`config.mk`:
```
export PLATFORM = ihp-sg13g2
export DESIGN_NAME = cache_port_arbiter
export DESIGN_NICKNAME = d
export VERILOG_FILES = /design/src/rtl/cache_arb_pkg.sv /design/src/rtl/cache_arb_rr.sv /design/src/rtl/cache_port_arbiter.sv
export SDC_FILE = /design/constraint.sdc
export NUM_CORES = 1
export LEC_CHECK = 0
export BUFFER_PORTS_ARGS = -buffer_cell sg13g2_buf_2
export CAP_MARGIN = 20
export CORE_MARGIN = 20
export CORE_UTILIZATION = 54
export CTS_BUF_LIST = sg13g2_buf_8
export CTS_CLUSTER_DIAMETER = 40
export DETAILED_ROUTE_END_ITERATION = 16
export PLACE_DENSITY_LB_ADDON = 0.25
export SLEW_MARGIN = 20
export SYNTH_ARGS = -nofsm -noshare
export SYNTH_HDL_FRONTEND = slang
export SYNTH_SLANG_ARGS = --single-unit
```
`constraint.sdc`:
```
create_clock -name clk -period 5.5 [get_ports clk]
set_input_delay 0.55 -clock clk [delete_from_list [all_inputs] [get_ports clk]]
set_output_delay 0.55 -clock clk [all_outputs]
set_load 0.05 [all_outputs]
```
`src/rtl/cache_arb_pkg.sv`:
```
// Shared types for the cache port arbiter: cache command codes, FSM states
// and a helper that tells whether a command returns read data.
package cache_arb_pkg;

    typedef enum logic [2:0] {
        CMD_NONE = 3'd0,
        CMD_RD8  = 3'd1,
        CMD_RD16 = 3'd2,
        CMD_RD32 = 3'd3,
        CMD_INV  = 3'd4,
        CMD_WR8  = 3'd5,
        CMD_WR16 = 3'd6,
        CMD_WR32 = 3'd7
    } cmd_e;

    typedef enum logic [1:0] {
        ST_IDLE  = 2'd0,
        ST_ISSUE = 2'd1,
        ST_WAIT  = 2'd2,
        ST_RESP  = 2'd3
    } state_e;

    localparam int DATA_W = 32;

    function automatic logic is_read(input logic [2:0] cmd);
        return (cmd == CMD_RD8) || (cmd == CMD_RD16) || (cmd == CMD_RD32);
    endfunction

endpackage

```
`src/rtl/cache_arb_rr.sv`:
```
// Combinational two-way round-robin picker: on a tie the master that did
// not win last time is chosen.
module cache_arb_rr (
    input  logic [1:0] i_req,
    input  logic       i_rr_last,
    output logic       o_grant,
    output logic       o_valid
);

    assign o_valid = |i_req;
    assign o_grant = (&i_req) ? ~i_rr_last : i_req[1];

endmodule

```
`src/rtl/cache_port_arbiter.sv`:
```
// Two-master arbiter/sequencer for the cache CPU port. Define
// CACHE_ARB_TIMEOUT_EN to add a WAIT watchdog that aborts with err = 1.
module cache_port_arbiter
    import cache_arb_pkg::*;
#(
    parameter int TIMEOUT_CYCLES = 255,
    parameter int ADDR_W         = 18
) (
    input  logic              clk,
    input  logic              reset,
    input  logic              m0_req,
    input  logic [2:0]        m0_cmd,
    input  logic [ADDR_W-1:0] m0_addr,
    input  logic [31:0]       m0_wdata,
    output logic [31:0]       m0_rdata,
    output logic              m0_done,
    output logic              m0_err,
    input  logic              m1_req,
    input  logic [2:0]        m1_cmd,
    input  logic [ADDR_W-1:0] m1_addr,
    input  logic [31:0]       m1_wdata,
    output logic [31:0]       m1_rdata,
    output logic              m1_done,
    output logic              m1_err,
    output logic [2:0]        c_cmd,
    output logic [ADDR_W-1:0] c_addr,
    output logic [31:0]       c_wdata,
    input  logic [31:0]       c_rdata,
    input  logic              c_ack,
    output logic              busy,
    output logic              grant_id
);

    state_e            r_state;
    logic              r_rr_last;
    logic [2:0]        r_cmd_lat;
    logic [1:0]        w_req_vec;
    logic              w_grant;
    logic              w_valid;
    logic [2:0]        w_sel_cmd;
    logic [ADDR_W-1:0] w_sel_addr;
    logic [31:0]       w_sel_wdata;
    logic [31:0]       w_resp_data;

    // A request with cmd = 0 is not a request at all.
    assign w_req_vec[0] = m0_req && (m0_cmd != CMD_NONE);
    assign w_req_vec[1] = m1_req && (m1_cmd != CMD_NONE);

    cache_arb_rr u_rr (
        .i_req     (w_req_vec),
        .i_rr_last (r_rr_last),
        .o_grant   (w_grant),
        .o_valid   (w_valid)
    );

    assign w_sel_cmd   = w_grant ? m1_cmd   : m0_cmd;
    assign w_sel_addr  = w_grant ? m1_addr  : m0_addr;
    assign w_sel_wdata = w_grant ? m1_wdata : m0_wdata;
    assign w_resp_data = is_read(r_cmd_lat) ? c_rdata : 32'd0;

`ifdef CACHE_ARB_TIMEOUT_EN
    localparam int CNT_W = (TIMEOUT_CYCLES > 1) ? $clog2(TIMEOUT_CYCLES) : 1;
    logic [CNT_W-1:0] r_wait_cnt;
`else
    logic [31:0] w_unused_cfg;
    assign w_unused_cfg = TIMEOUT_CYCLES;
    assign m0_err = 1'b0;
    assign m1_err = 1'b0;
`endif

    always_ff @(posedge clk or posedge reset) begin
        if (reset) begin
            r_state   <= ST_IDLE;
            r_rr_last <= 1'b1;
            r_cmd_lat <= CMD_NONE;
            c_cmd     <= CMD_NONE;
            c_addr    <= '0;
            c_wdata   <= '0;
            busy      <= 1'b0;
            grant_id  <= 1'b0;
            m0_done   <= 1'b0;
            m1_done   <= 1'b0;
            m0_rdata  <= '0;
            m1_rdata  <= '0;
`ifdef CACHE_ARB_TIMEOUT_EN
            r_wait_cnt <= '0;
            m0_err     <= 1'b0;
            m1_err     <= 1'b0;
`endif
        end else begin
            case (r_state)
                ST_IDLE: begin
                    if (w_valid) begin
                        c_cmd     <= w_sel_cmd;
                        c_addr    <= w_sel_addr;
                        c_wdata   <= w_sel_wdata;
                        r_cmd_lat <= w_sel_cmd;
                        grant_id  <= w_grant;
                        busy      <= 1'b1;
                        r_state   <= ST_ISSUE;
                    end
                end
                ST_ISSUE: begin
`ifdef CACHE_ARB_TIMEOUT_EN
                    r_wait_cnt <= '0;
`endif
                    r_state <= ST_WAIT;
                end
                ST_WAIT: begin
                    if (c_ack) begin
                        c_cmd   <= CMD_NONE;
                        r_state <= ST_RESP;
                        if (grant_id) begin
                            m1_done  <= 1'b1;
                            m1_rdata <= w_resp_data;
                        end else begin
                            m0_done  <= 1'b1;
                            m0_rdata <= w_resp_data;
                        end
                    end
`ifdef CACHE_ARB_TIMEOUT_EN
                    else if (r_wait_cnt == CNT_W'(TIMEOUT_CYCLES - 1)) begin
                        // Abort: the cache never answered, report err with no data.
                        c_cmd   <= CMD_NONE;
                        r_state <= ST_RESP;
                        if (grant_id) begin
                            m1_done <= 1'b1;
                            m1_err  <= 1'b1;
                        end else begin
                            m0_done <= 1'b1;
                            m0_err  <= 1'b1;
                        end
                    end else begin
                        r_wait_cnt <= r_wait_cnt + 1'b1;
                    end
`endif
                end
                ST_RESP: begin
                    m0_done   <= 1'b0;
                    m1_done   <= 1'b0;
                    m0_rdata  <= '0;
                    m1_rdata  <= '0;
`ifdef CACHE_ARB_TIMEOUT_EN
                    m0_err    <= 1'b0;
                    m1_err    <= 1'b0;
`endif
                    r_rr_last <= grant_id;
                    busy      <= 1'b0;
                    r_state   <= ST_IDLE;
                end
                default: r_state <= ST_IDLE;
            endcase
        end
    end

endmodule

```
# Word-level counts from Yosys, hierarchy flattened
# Index checks and enable logic that the tools add are counted.
[classes]
eq_ne = 10
mux = 25
bitwise_logic = 1
n_reduce_logical = 18
[op_table]
columns = ["op", "count"]
rows = [
  ["32-bit 2-to-1 mux", 6],
  ["32-bit case mux with 2 select lines", 2],
  ["18-bit 2-to-1 mux", 1],
  ["3-bit 2-to-1 mux", 3],
  ["3-bit AND reduction", 3],
  ["2-bit case mux with 4 select lines", 1],
  ["2-bit AND reduction", 4],
  ["3-bit by 2-bit == test with 1-bit output (second input constant)", 2],
  ["1-bit 2-to-1 mux", 6],
  ["2-bit inequality test (second input constant)", 3],
  ["1-bit case mux with 2 select lines", 3],
  ["3-bit case mux with 2 select lines", 1],
  ["2-bit nonzero test", 3],
  ["3-bit nonzero test", 2],
  ["2-bit == test (second input constant)", 2],
  ["2-bit 2-to-1 mux", 2],
  ["3-bit by 1-bit == test with 1-bit output (second input constant)", 1],
  ["2-bit by 1-bit == test with 1-bit output (second input constant)", 1],
  ["1-bit logical AND", 2],
  ["2-bit zero test", 1],
  ["1-bit logical OR", 2],
  ["2-bit by 1-bit inequality test with 1-bit output (second input constant)", 1],
  ["2-bit OR reduction", 1],
  ["1-bit inverter", 1],
]
[totals]
reg_bits = 127
inputBits = 143
out_inout_bits = 123
elab_cells = 66

# Logic depth before layout (Yosys ltp)
# Gate-level depths: netlist (run 1).
[logic_depth]
ltp_word = 7
depth_mapped = 7
depth_no_buf = 4

# Cells and area by module
# Synthesis (run 1) repeated with hierarchy kept, for this count alone.
[unflattened]
cells_unflattened = 441
area_unflattened_um2 = 11216.6
[by_module_without_submodules]
columns = ["mod", "instances", "cells_each", "area_each_um2", "seq_area_each_um2"]
rows = [
  ["cache_port_arbiter", 1, 438, 11193.0, 6221.6],
  ["cache_arb_rr", 1, 3, 23.6, 0.0],
]

# Least setup slack after synthesis (run 1)
# OpenSTA, ideal clock, no wires.
[synth_path]
path_kind = "input to register"
startpoint = "in m0_cmd[1]"
endpoint = "reg c_addr[0]"
setup_time_ns = 0.123
t_arrival_ns = 1.397
required_ns = 5.377
path_slack_ns = 3.980
cell_stages = 6
n_path_buf = 2
path_cell_list = "or3_1 > a221oi_1 > buf_8 > buf_16 > mux2_1 > mux2_1"
[synth_via]
elab_chain_cells = 5
word_cells_on_any_way = 7
classes_between = "2 x mux; 5 x reduce/logical"
[synth_rtl]
columns = ["element", "line", "source"]
rows = [
  ["start, declared", "cache_port_arbiter.sv:12", "input logic [2:0] m0_cmd,"],
  ["3-bit nonzero test (*)", "cache_port_arbiter.sv:46", "assign w_req_vec[0] = m0_req && (m0_cmd != CMD_NONE);"],
  ["1-bit logical AND (*)", "cache_port_arbiter.sv:46", ""],
  ["2-bit AND reduction", "cache_arb_rr.sv:11", "assign o_grant = (&i_req) ? ~i_rr_last : i_req[1];"],
  ["1-bit 2-to-1 mux", "cache_arb_rr.sv:11", ""],
  ["18-bit 2-to-1 mux", "cache_port_arbiter.sv:57", "assign w_sel_addr = w_grant ? m1_addr : m0_addr;"],
  ["end signal, assigned", "cache_port_arbiter.sv:95", "c_addr <= w_sel_addr;"],
  ["end, declared", "cache_port_arbiter.sv:26", "output logic [ADDR_W-1:0] c_addr,"],
]
# Every way passes the cells marked *; elsewhere a longest branch is shown, timed or not.
# A chain may end at the register's enable or synchronous reset.

# Worst setup path in the final report (run 1)
[layout_path]
startpoint = "in m0_cmd[1]"
endpoint = "reg c_addr[17]"
# The elaborated chain is that of the path after synthesis.

==> results of run 1 <==
[flip-flops by register name, summed over array words and instances (netlist names), 2 cells and up]
name	flops
r_cmd_lat	3
c_cmd	3
r_state	2
m0_rdata	32
m1_rdata	32
c_wdata	32
c_addr	18
[metrics by stage]
stage	cell area, µm²	setup slack [ns]	power (W)
global placement	12600	3.07	0.00322
CTS	13800	3.29	0.00421
global route	13800	3.15	0.00436
floorplan	10400	2.57	0.00286
detailed placement	12600	3.00	0.00325
finish	13800	3.31	0.00419
[critical path, cell delays in order]
cell	delay [ns]
buf_2	0.06
or3_1	0.19
a221oi_1	0.47
buf_1	0.27
buf_1	0.24
buf_1	0.26
mux2_1	0.22
mux2_1	0.11
[cells by family after synthesis]
logic type	after synthesis	share of synthesized area
flops	127	0.601
simple gates	114	0.0825
mux	101	0.178
compound gates	85	0.0793
buf+inv	47	0.0580
xor+xnor	1	0.00140
other cells	1	0.000701
[per-layer routing]
metal   GRT usage  up-vias  part of all wire
Metal1          -     2396                 -
Metal2      0.256     2144              0.52
Metal3      0.173       70              0.46
Metal4    0.00329        0             0.020
Metal5          0        -                 0
[how the worst min path moves through the flow]
stage / endpoint / depth (start not counted)
2_1_floorplan: r_rr_last / 2
6_report: m0_rdata[9] / 2
5_1_grt: m0_rdata[29] / 2
3_5_place_dp: m0_rdata[14] / 2
4_1_cts: m0_rdata[14] / 2
3_3_place_gp: m1_rdata[20] / 2
[power groups by stage]
stage	registers (W)	clock network (W)	logic, W
4_1_cts	0.00185	0.000955	0.00141
3_5_place_dp	0.00185	0	0.00140
3_3_place_gp	0.00185	0	0.00137
5_1_grt	0.00187	0.000998	0.00149
6_report	0.00185	0.000947	0.00140
2_1_floorplan	0.00233	0	0.000537
[Yosys cell counts (all sizes together)]
cell      n
a21o      3
a21oi     3
a221oi    5
a22oi     7
buf      39
dfrbpq  127
inv       8
mux2    101
nand2   104
nand2b    4
nand3b    1
nor2      1
nor2b     2
o21ai    67
or2       1
or3       1
tielo     1
xor2      1
[layout make-up]
type                    instances  area share
flip-flops and latches        127       0.452
multi-input cells             301       0.257
repair buffers                318       0.202
clock buffers                  49      0.0840
inverters                       8     0.00317
tie cells                       2     0.00106
clock inverters                 1    0.000396
==> out/metrics.yaml, run 1 <==
dr_wl_metal3_um: 11600
metal2Wirelength_um: 12900
postRouteAntennaNets: 0
fin_crit_ns: 2.19
min_from: "m0_rdata[9]"
synthTopCellsByArea: "dfrbpq_1 (60%), mux2_1 (17%), nand2_1 (7.2%), o21ai_1 (5.9%), buf_16 (2.2%)"
post_drt_wl_per_cell_um: 31.0
grt_pass1_vias: 5207
setup_viol: 0
grt_antenna_before_repair: 0
cts_setup_buffers: 0
clk_pin_slew_ns: 0.02
htreeDepth: 5
maxSlewViolCount: 0
reg2reg_setup_slack_ns: 3.58
ys_warn_count: 1
final_core_util: 0.752
finalClockSkew_ns: 0.00611
synth_top_cell_by_area: "dfrbpq_1"
ys_seq_area_frac: 0.601
r2r-end: "c_addr[17]"
final_cell_mix: "buf_2 (263), dfrbpq_1 (127), nand2_1 (103)"
ioPinCount: 266
vias_per_cell: 5.72
antennaDiodeCount: 0
first_pass_iters: 4
overflow: 0
port_buffers: 263
ys_types: 24
holdBufCountCts: 0
clkPwrFrac: 0.226
power.internal_w: 0.00284
core_area_um2: 18300
grtUsageTotal: 0.106
fin_setup_tns_ns: 0
avgSynthCellArea_um2: 21.8
slew_headroom: 0.781
grt_max_degree: 17
power.density_nw_per_um2: 304
cts_resized: 0
startpoint: "m0_cmd[1]"
hpwlAfterDp_um: 20200
multi_input_area_um2: 3530
required_ns: 5.67
gp_congestion: 0.626
die_x_um: 179
cts_buffers: 49
drt_wl_total_um: 25000
crit_path_start_kind: "input pin"
max_freq_ghz: 0.457
fin_cells: 806
whs_ns: 0.281
final_common_cell: "buf_2"
rsz0062_at_grt: "no"
violations: "fanout limit"
rows: 35
placed_cells_incl_taps: 756
p_seq_frac: 0.441
p_leak_nw: 405
p_comb_frac: 0.333
rr_worst_depth: 7
r2r-start: "r_rr_last"
cap_violations: 0
drc: 0
cts_tree: "done"
endpoint: "c_addr[17]"
drive_gt1_frac: 0.393
start_util: 0.566
fanout_violations: 1
areaGrowthSynthToFinish_pct: 32.8
routed-via-count: 4610
num_tap_cells: 0
worst_ep_arrival_time_ns: 2.36
syn_area_um2: 10400
dr.first_iter.drc_count: 128
fin_nets: 950
cts-root-buf: "buf_8"
cp_max_fo: 8
routed-wl-metal4_um: 488
clockBufferDepth: 3
dieArea_um2: 31900
endpoint_kind: "flip-flop"
switching_share: 0.321
path_class: "in -> reg"
min_path_type: "reg -> reg"
insertion_delay_ns: 0.29
clock_sinks: 127
synth_top_area_frac: 0.601
status: "finished, violations left"
vdd_ir_drop_max_v: 0.00641
ff_latch_area_um2: 6220
synthCells: 476
hold_viol_final: 0
synth-seq-cells: 127
dieHeight_um: 179
n_fill_cell: 739
tightest_slew_ns: 0.549
p_sw_w: 0.00135
grt_pass1_wl_um: 37400
period_share: 0.398
Power figures use the tool's default switching activity.
==> inputs of run 2 (changes only) <==
- CORE_UTILIZATION: 54 -> 50
- clock period: 5.5 -> 2.1 ns (I/O delays scaled with it)
==> out/metrics.yaml, run 2 (synthesis results as in run 1) <==
place_area_um2: 12700  # +0.92%
grt_pass1_wl_um: 36200  # -3.2%
fin_nets: 958  # +0.84%
violations: "fanout limit"
max_freq_ghz: 0.699
finalClockSkew_ns: 0.00711  # +0.000997 ns
dieHeight_um: 184  # +3.0%
drc: 0  # unchanged
setup_viol: 0  # unchanged
fin_setup_tns_ns: 0  # unchanged
vias_per_cell: 5.57  # -2.6%
first_pass_iters: 4  # unchanged
cts_setup_buffers: 0  # unchanged
die_x_um: 184  # +3.0%
overflow: 0  # unchanged
final_common_cell: "buf_2"
dr.first_iter.drc_count: 172  # +34%
rsz0062_at_grt: "no"
dieArea_um2: 33800  # +6.2%
cts_resized: 0  # unchanged
worst_ep_arrival_time_ns: 1.60  # -0.76 ns
dr_wl_metal3_um: 11900  # +2.9%
grt_antenna_before_repair: 0  # unchanged
postRouteAntennaNets: 0  # unchanged
cts_tree: "done"
clockBufferDepth: 3  # unchanged
power.density_nw_per_um2: 794  # +160%
drt_wl_total_um: 24500  # -1.8%
cp_max_fo: 8  # unchanged
clock_sinks: 127  # unchanged
status: "finished, violations left"
p_leak_nw: 512  # +26%
slew_headroom: 0.777  # -0.00417
drive_gt1_frac: 0.402  # +0.00842
insertion_delay_ns: 0.30  # about the same
min_path_type: "in -> reg"
routed-wl-metal4_um: 278  # -43%
vdd_ir_drop_max_v: 0.0346  # +440%
grt_max_degree: 17  # unchanged
post_drt_wl_per_cell_um: 30.1  # -2.8%
antennaDiodeCount: 0  # unchanged
clk_pin_slew_ns: 0.02  # about the same
rows: 37  # +5.7%
crit_path_start_kind: "flip-flop"
port_buffers: 263  # unchanged
metal2Wirelength_um: 12300  # -4.5%
start_util: 0.516  # -0.0503
hold_viol_final: 0  # unchanged
grt_pass1_vias: 5044  # -3.1%
top_regs: "c_wdata (32), m0_rdata (32), m1_rdata (32)"
fanout_violations: 1  # unchanged
core_area_um2: 20100  # +9.8%
fin_crit_ns: 1.43
required_ns: 2.27  # -3.40 ns
htreeDepth: 5  # unchanged
grtUsageTotal: 0.0963  # -0.00942
cts-root-buf: "buf_8"
path_class: "reg -> reg"
cts_buffers: 49  # unchanged
routed-via-count: 4534  # -1.6%
areaGrowthSynthToFinish_pct: 33.9
tightest_slew_ns: 0.560  # +0.0105 ns
endpoint_kind: "flip-flop"
num_tap_cells: 0  # unchanged
cap_violations: 0  # unchanged
period_share: 0.681
hpwlAfterDp_um: 19800  # -1.8%
holdBufCountCts: 0  # unchanged
gp_congestion: 0.627  # +0.26%
stdcell_area_um2: 13900  # +0.84%
maxSlewViolCount: 0  # unchanged
ioPinCount: 266  # unchanged
final_cell_mix: "buf_2 (268), dfrbpq_1 (127), nand2_1 (103)"
## run 2: critical path, stage by stage, from the launching register on
cell and delay (ns):
dfrbpq_1 0.23, or2_1 0.17, a21oi_1 0.12, buf_8 0.11
buf_1 0.20, buf_1 0.26, mux2_1 0.21
## run 2: metrics by stage
stage	total power [W]	worst slack [ns]	instances	util	hold WS, ns
2_1_floorplan	0.00749	0.570	477	-	0.263
3_3_place_gp	0.00850	0.523	764	0.633	0.271
3_5_place_dp	0.00856	0.471	764	0.633	0.276
4_1_cts	0.0111	0.667	814	0.691	0.0838
5_1_grt	0.0115	0.559	814	0.691	0.0805
6_report	0.0110	0.670	814	0.691	0.0998
## run 2: metal layers
metal | vias to the layer above | share of wire | GRT usage
Metal5 | - | 0.00033 | 0
Metal1 | 2405 | - | -
Metal2 | 2082 | 0.50 | 0.227
Metal3 | 45 | 0.49 | 0.164
Metal4 | 2 | 0.011 | 0.000670
## run 2: area by class of cell
type / count / area [µm²]
flip-flops and latches: 127 / 6220
fillers: 881 / 6200
multi-input cells: 301 / 3530
repair buffers: 326 / 2900
clock buffers: 49 / 1160
inverters: 8 / 45.4
tie cells: 2 / 14.5
clock inverters: 1 / 5.44
## run 2: worst paths after layout
check                                  start           end  slack (ns)  cells after the start
worst max-delay path              r_state[1]    c_addr[15]        0.67                      6
worst min-delay path             c_rdata[22]  m0_rdata[22]         0.1                      3
worst max register to register    r_state[1]    c_addr[15]        0.67                      6
worst min register to register  m0_rdata[10]  m0_rdata[10]        0.28                      2
max in group asynchronous              reset   m0_rdata[8]        1.22                      5
min in group asynchronous              reset      c_cmd[0]        0.17                      2
## run 2: power breakdown
part / switching (W) / internal (W)
Clock: 0.000800 / 0.00170
Sequential: 0.000313 / 0.00451
Combinational: 0.00240 / 0.00129
==> inputs of run 3 (changes only) <==
- clock period: 2.1 -> 1.4 ns (I/O delays scaled with it)
==> out/metrics.yaml, run 3 (synthesis results as in run 1) <==
tightest_slew_ns: 0.274  # -0.285 ns
grt_pass1_vias: 5040  # -0.079%
clk_pin_slew_ns: 0.02  # about the same
post_drt_wl_per_cell_um: 30.1  # +0.13%
hold_viol_final: 0  # unchanged
holdPathStages: 3  # unchanged
min_path_type: "in -> reg"
overflow: 0  # unchanged
fin_setup_tns_ns: 0  # unchanged
fanout_violations: 1  # unchanged
grt_antenna_before_repair: 0  # unchanged
hpwlAfterDp_um: 20300  # +2.1%
port_buffers: 263  # unchanged
dr.first_iter.drc_count: 215  # +25%
routed-via-count: 4604  # +1.5%
gr-usage-metal4: 0.000938  # +0.000268
gr-max-usage-layer: "Metal2"
gp_congestion: 0.619  # -1.4%
grtUsageTotal: 0.0980  # +0.00172
r2r-end: "c_wdata[23]"
period_share: 0.893  # +0.212
endpoint_kind: "flip-flop"
grt_pass1_wl_um: 36700  # +1.4%
crit_path_start_kind: "flip-flop"
clock_sinks: 127  # unchanged
vdd_ir_drop_max_v: 0.0185  # -47%
top_regs: "c_wdata (32), m0_rdata (32), m1_rdata (32)"
cts-root-buf: "buf_8"
die_x_um: 184  # unchanged
grt_use_metal3: 0.166  # +0.00206
rr_worst_depth: 6  # unchanged
htreeDepth: 5  # unchanged
path_class: "reg -> reg"
status: "finished, violations left"
fin_nets: 970  # +1.3%
worst_ep_arrival_time_ns: 1.43  # -0.17 ns
clockBufferDepth: 3  # unchanged
drc: 0  # unchanged
cts_resized: 0  # unchanged
stdcell_area_um2: 14100  # +1.6%
insertion_delay_ns: 0.30  # about the same
cap_violations: 0  # unchanged
rsz0062_at_grt: "no"
reg2reg_setup_slack_ns: 0.15  # -0.52 ns
start_util: 0.516  # unchanged
place_area_um2: 12900  # +1.7%
first_pass_iters: 4  # unchanged
placed_cells_incl_taps: 776  # +1.6%
max_freq_ghz: 0.800  # +14%
slew_headroom: 0.891  # +0.114
fin_cells: 826  # +1.5%
cts_buffers: 49  # unchanged
setup_viol: 0  # unchanged
min_to: "m1_rdata[19]"
fin_crit_ns: 1.25  # -0.180 ns
drt_wl_total_um: 24900  # +1.6%
vias_per_cell: 5.57  # about the same
cts_tree: "done"
holdBufCountCts: 0  # unchanged
final_common_cell: "buf_2"
metal2_usage: 0.232  # +0.00496
ioPinCount: 266  # unchanged
num_tap_cells: 0  # unchanged
r2r-start: "r_rr_last"
final_core_util: 0.702  # +0.0108
min_from: "c_rdata[19]"
areaGrowthSynthToFinish_pct: 36.0
dieArea_um2: 33800  # unchanged
dieHeight_um: 184  # unchanged
postRouteAntennaNets: 0  # unchanged
drive_gt1_frac: 0.409  # +0.00748
p_leak_nw: 497  # -2.8%
finalClockSkew_ns: 0.00895  # +0.00184 ns
power.density_nw_per_um2: 1180  # +49%
grt_max_degree: 17  # unchanged
n_fill_cell: 902  # +2.4%
rows: 37  # unchanged
required_ns: 1.58  # -0.69 ns
core_area_um2: 20100  # unchanged
cp_max_fo: 7  # -1
final_cell_mix: "buf_2 (273), dfrbpq_1 (127), nand2_1 (103)"
cts_setup_buffers: 0  # unchanged
antennaDiodeCount: 0  # unchanged
multi_input_area_um2: 3540  # +0.15%
ff_latch_area_um2: 6220  # unchanged
maxSlewViolCount: 0  # unchanged
violations: "fanout limit"
## run 3: final cells by class
class | instances | share of cell area
clock buffer | 49 | 0.0820
clock inverter | 1 | 0.000386
inverter | 8 | 0.00348
multi-input combinational | 301 | 0.251
sequential | 127 | 0.442
tie | 2 | 0.00103
timing repair buffer | 338 | 0.221
## run 3: worst max-delay path by stage
stage	startpoint	to	slack, ns	cells past startpoint
floorplan	m0_cmd[1]	c_addr[0]	0.29	6
global placement	m0_cmd[1]	c_wdata[17]	0.05	7
detailed placement	m0_cmd[1]	c_wdata[23]	0.006	7
CTS	r_state[0]	c_wdata[2]	0.1	5
global route	r_rr_last	c_wdata[17]	0.07	6
finish	r_rr_last	c_wdata[23]	0.15	6
## run 3: power by group
| part | internal [W] | total, W | switching [W] |
|---|---|---|---|
| combinational | 0.00204 | 0.00571 | 0.00367 |
| clock | 0.00255 | 0.00373 | 0.00117 |
| sequential | 0.00677 | 0.00724 | 0.000468 |
## run 3: through the flow
stage,setup slack (ns),hold slack (ns),power (W)
global placement,0.0451,0.271,0.0129
CTS,0.0963,0.0182,0.0168
floorplan,0.290,0.257,0.0112
detailed placement,0.00636,0.275,0.0130
global route,0.0694,0.0109,0.0174
finish,0.150,0.0387,0.0167
## run 3: worst max-delay path, stage by stage (launching register included)
cell,delay [ns]
dfrbpq_1,0.19
nor2b_1,0.05
a221oi_1,0.23
buf_8,0.15
buf_1,0.18
mux2_1,0.21
mux2_1,0.11
## run 3: per-layer routing
metal | wire length (µm) | vias up
Metal5 | 0 | -
Metal3 | 11900 | 74
Metal2 | 12600 | 2102
Metal4 | 411 | 0
Metal1 | - | 2428
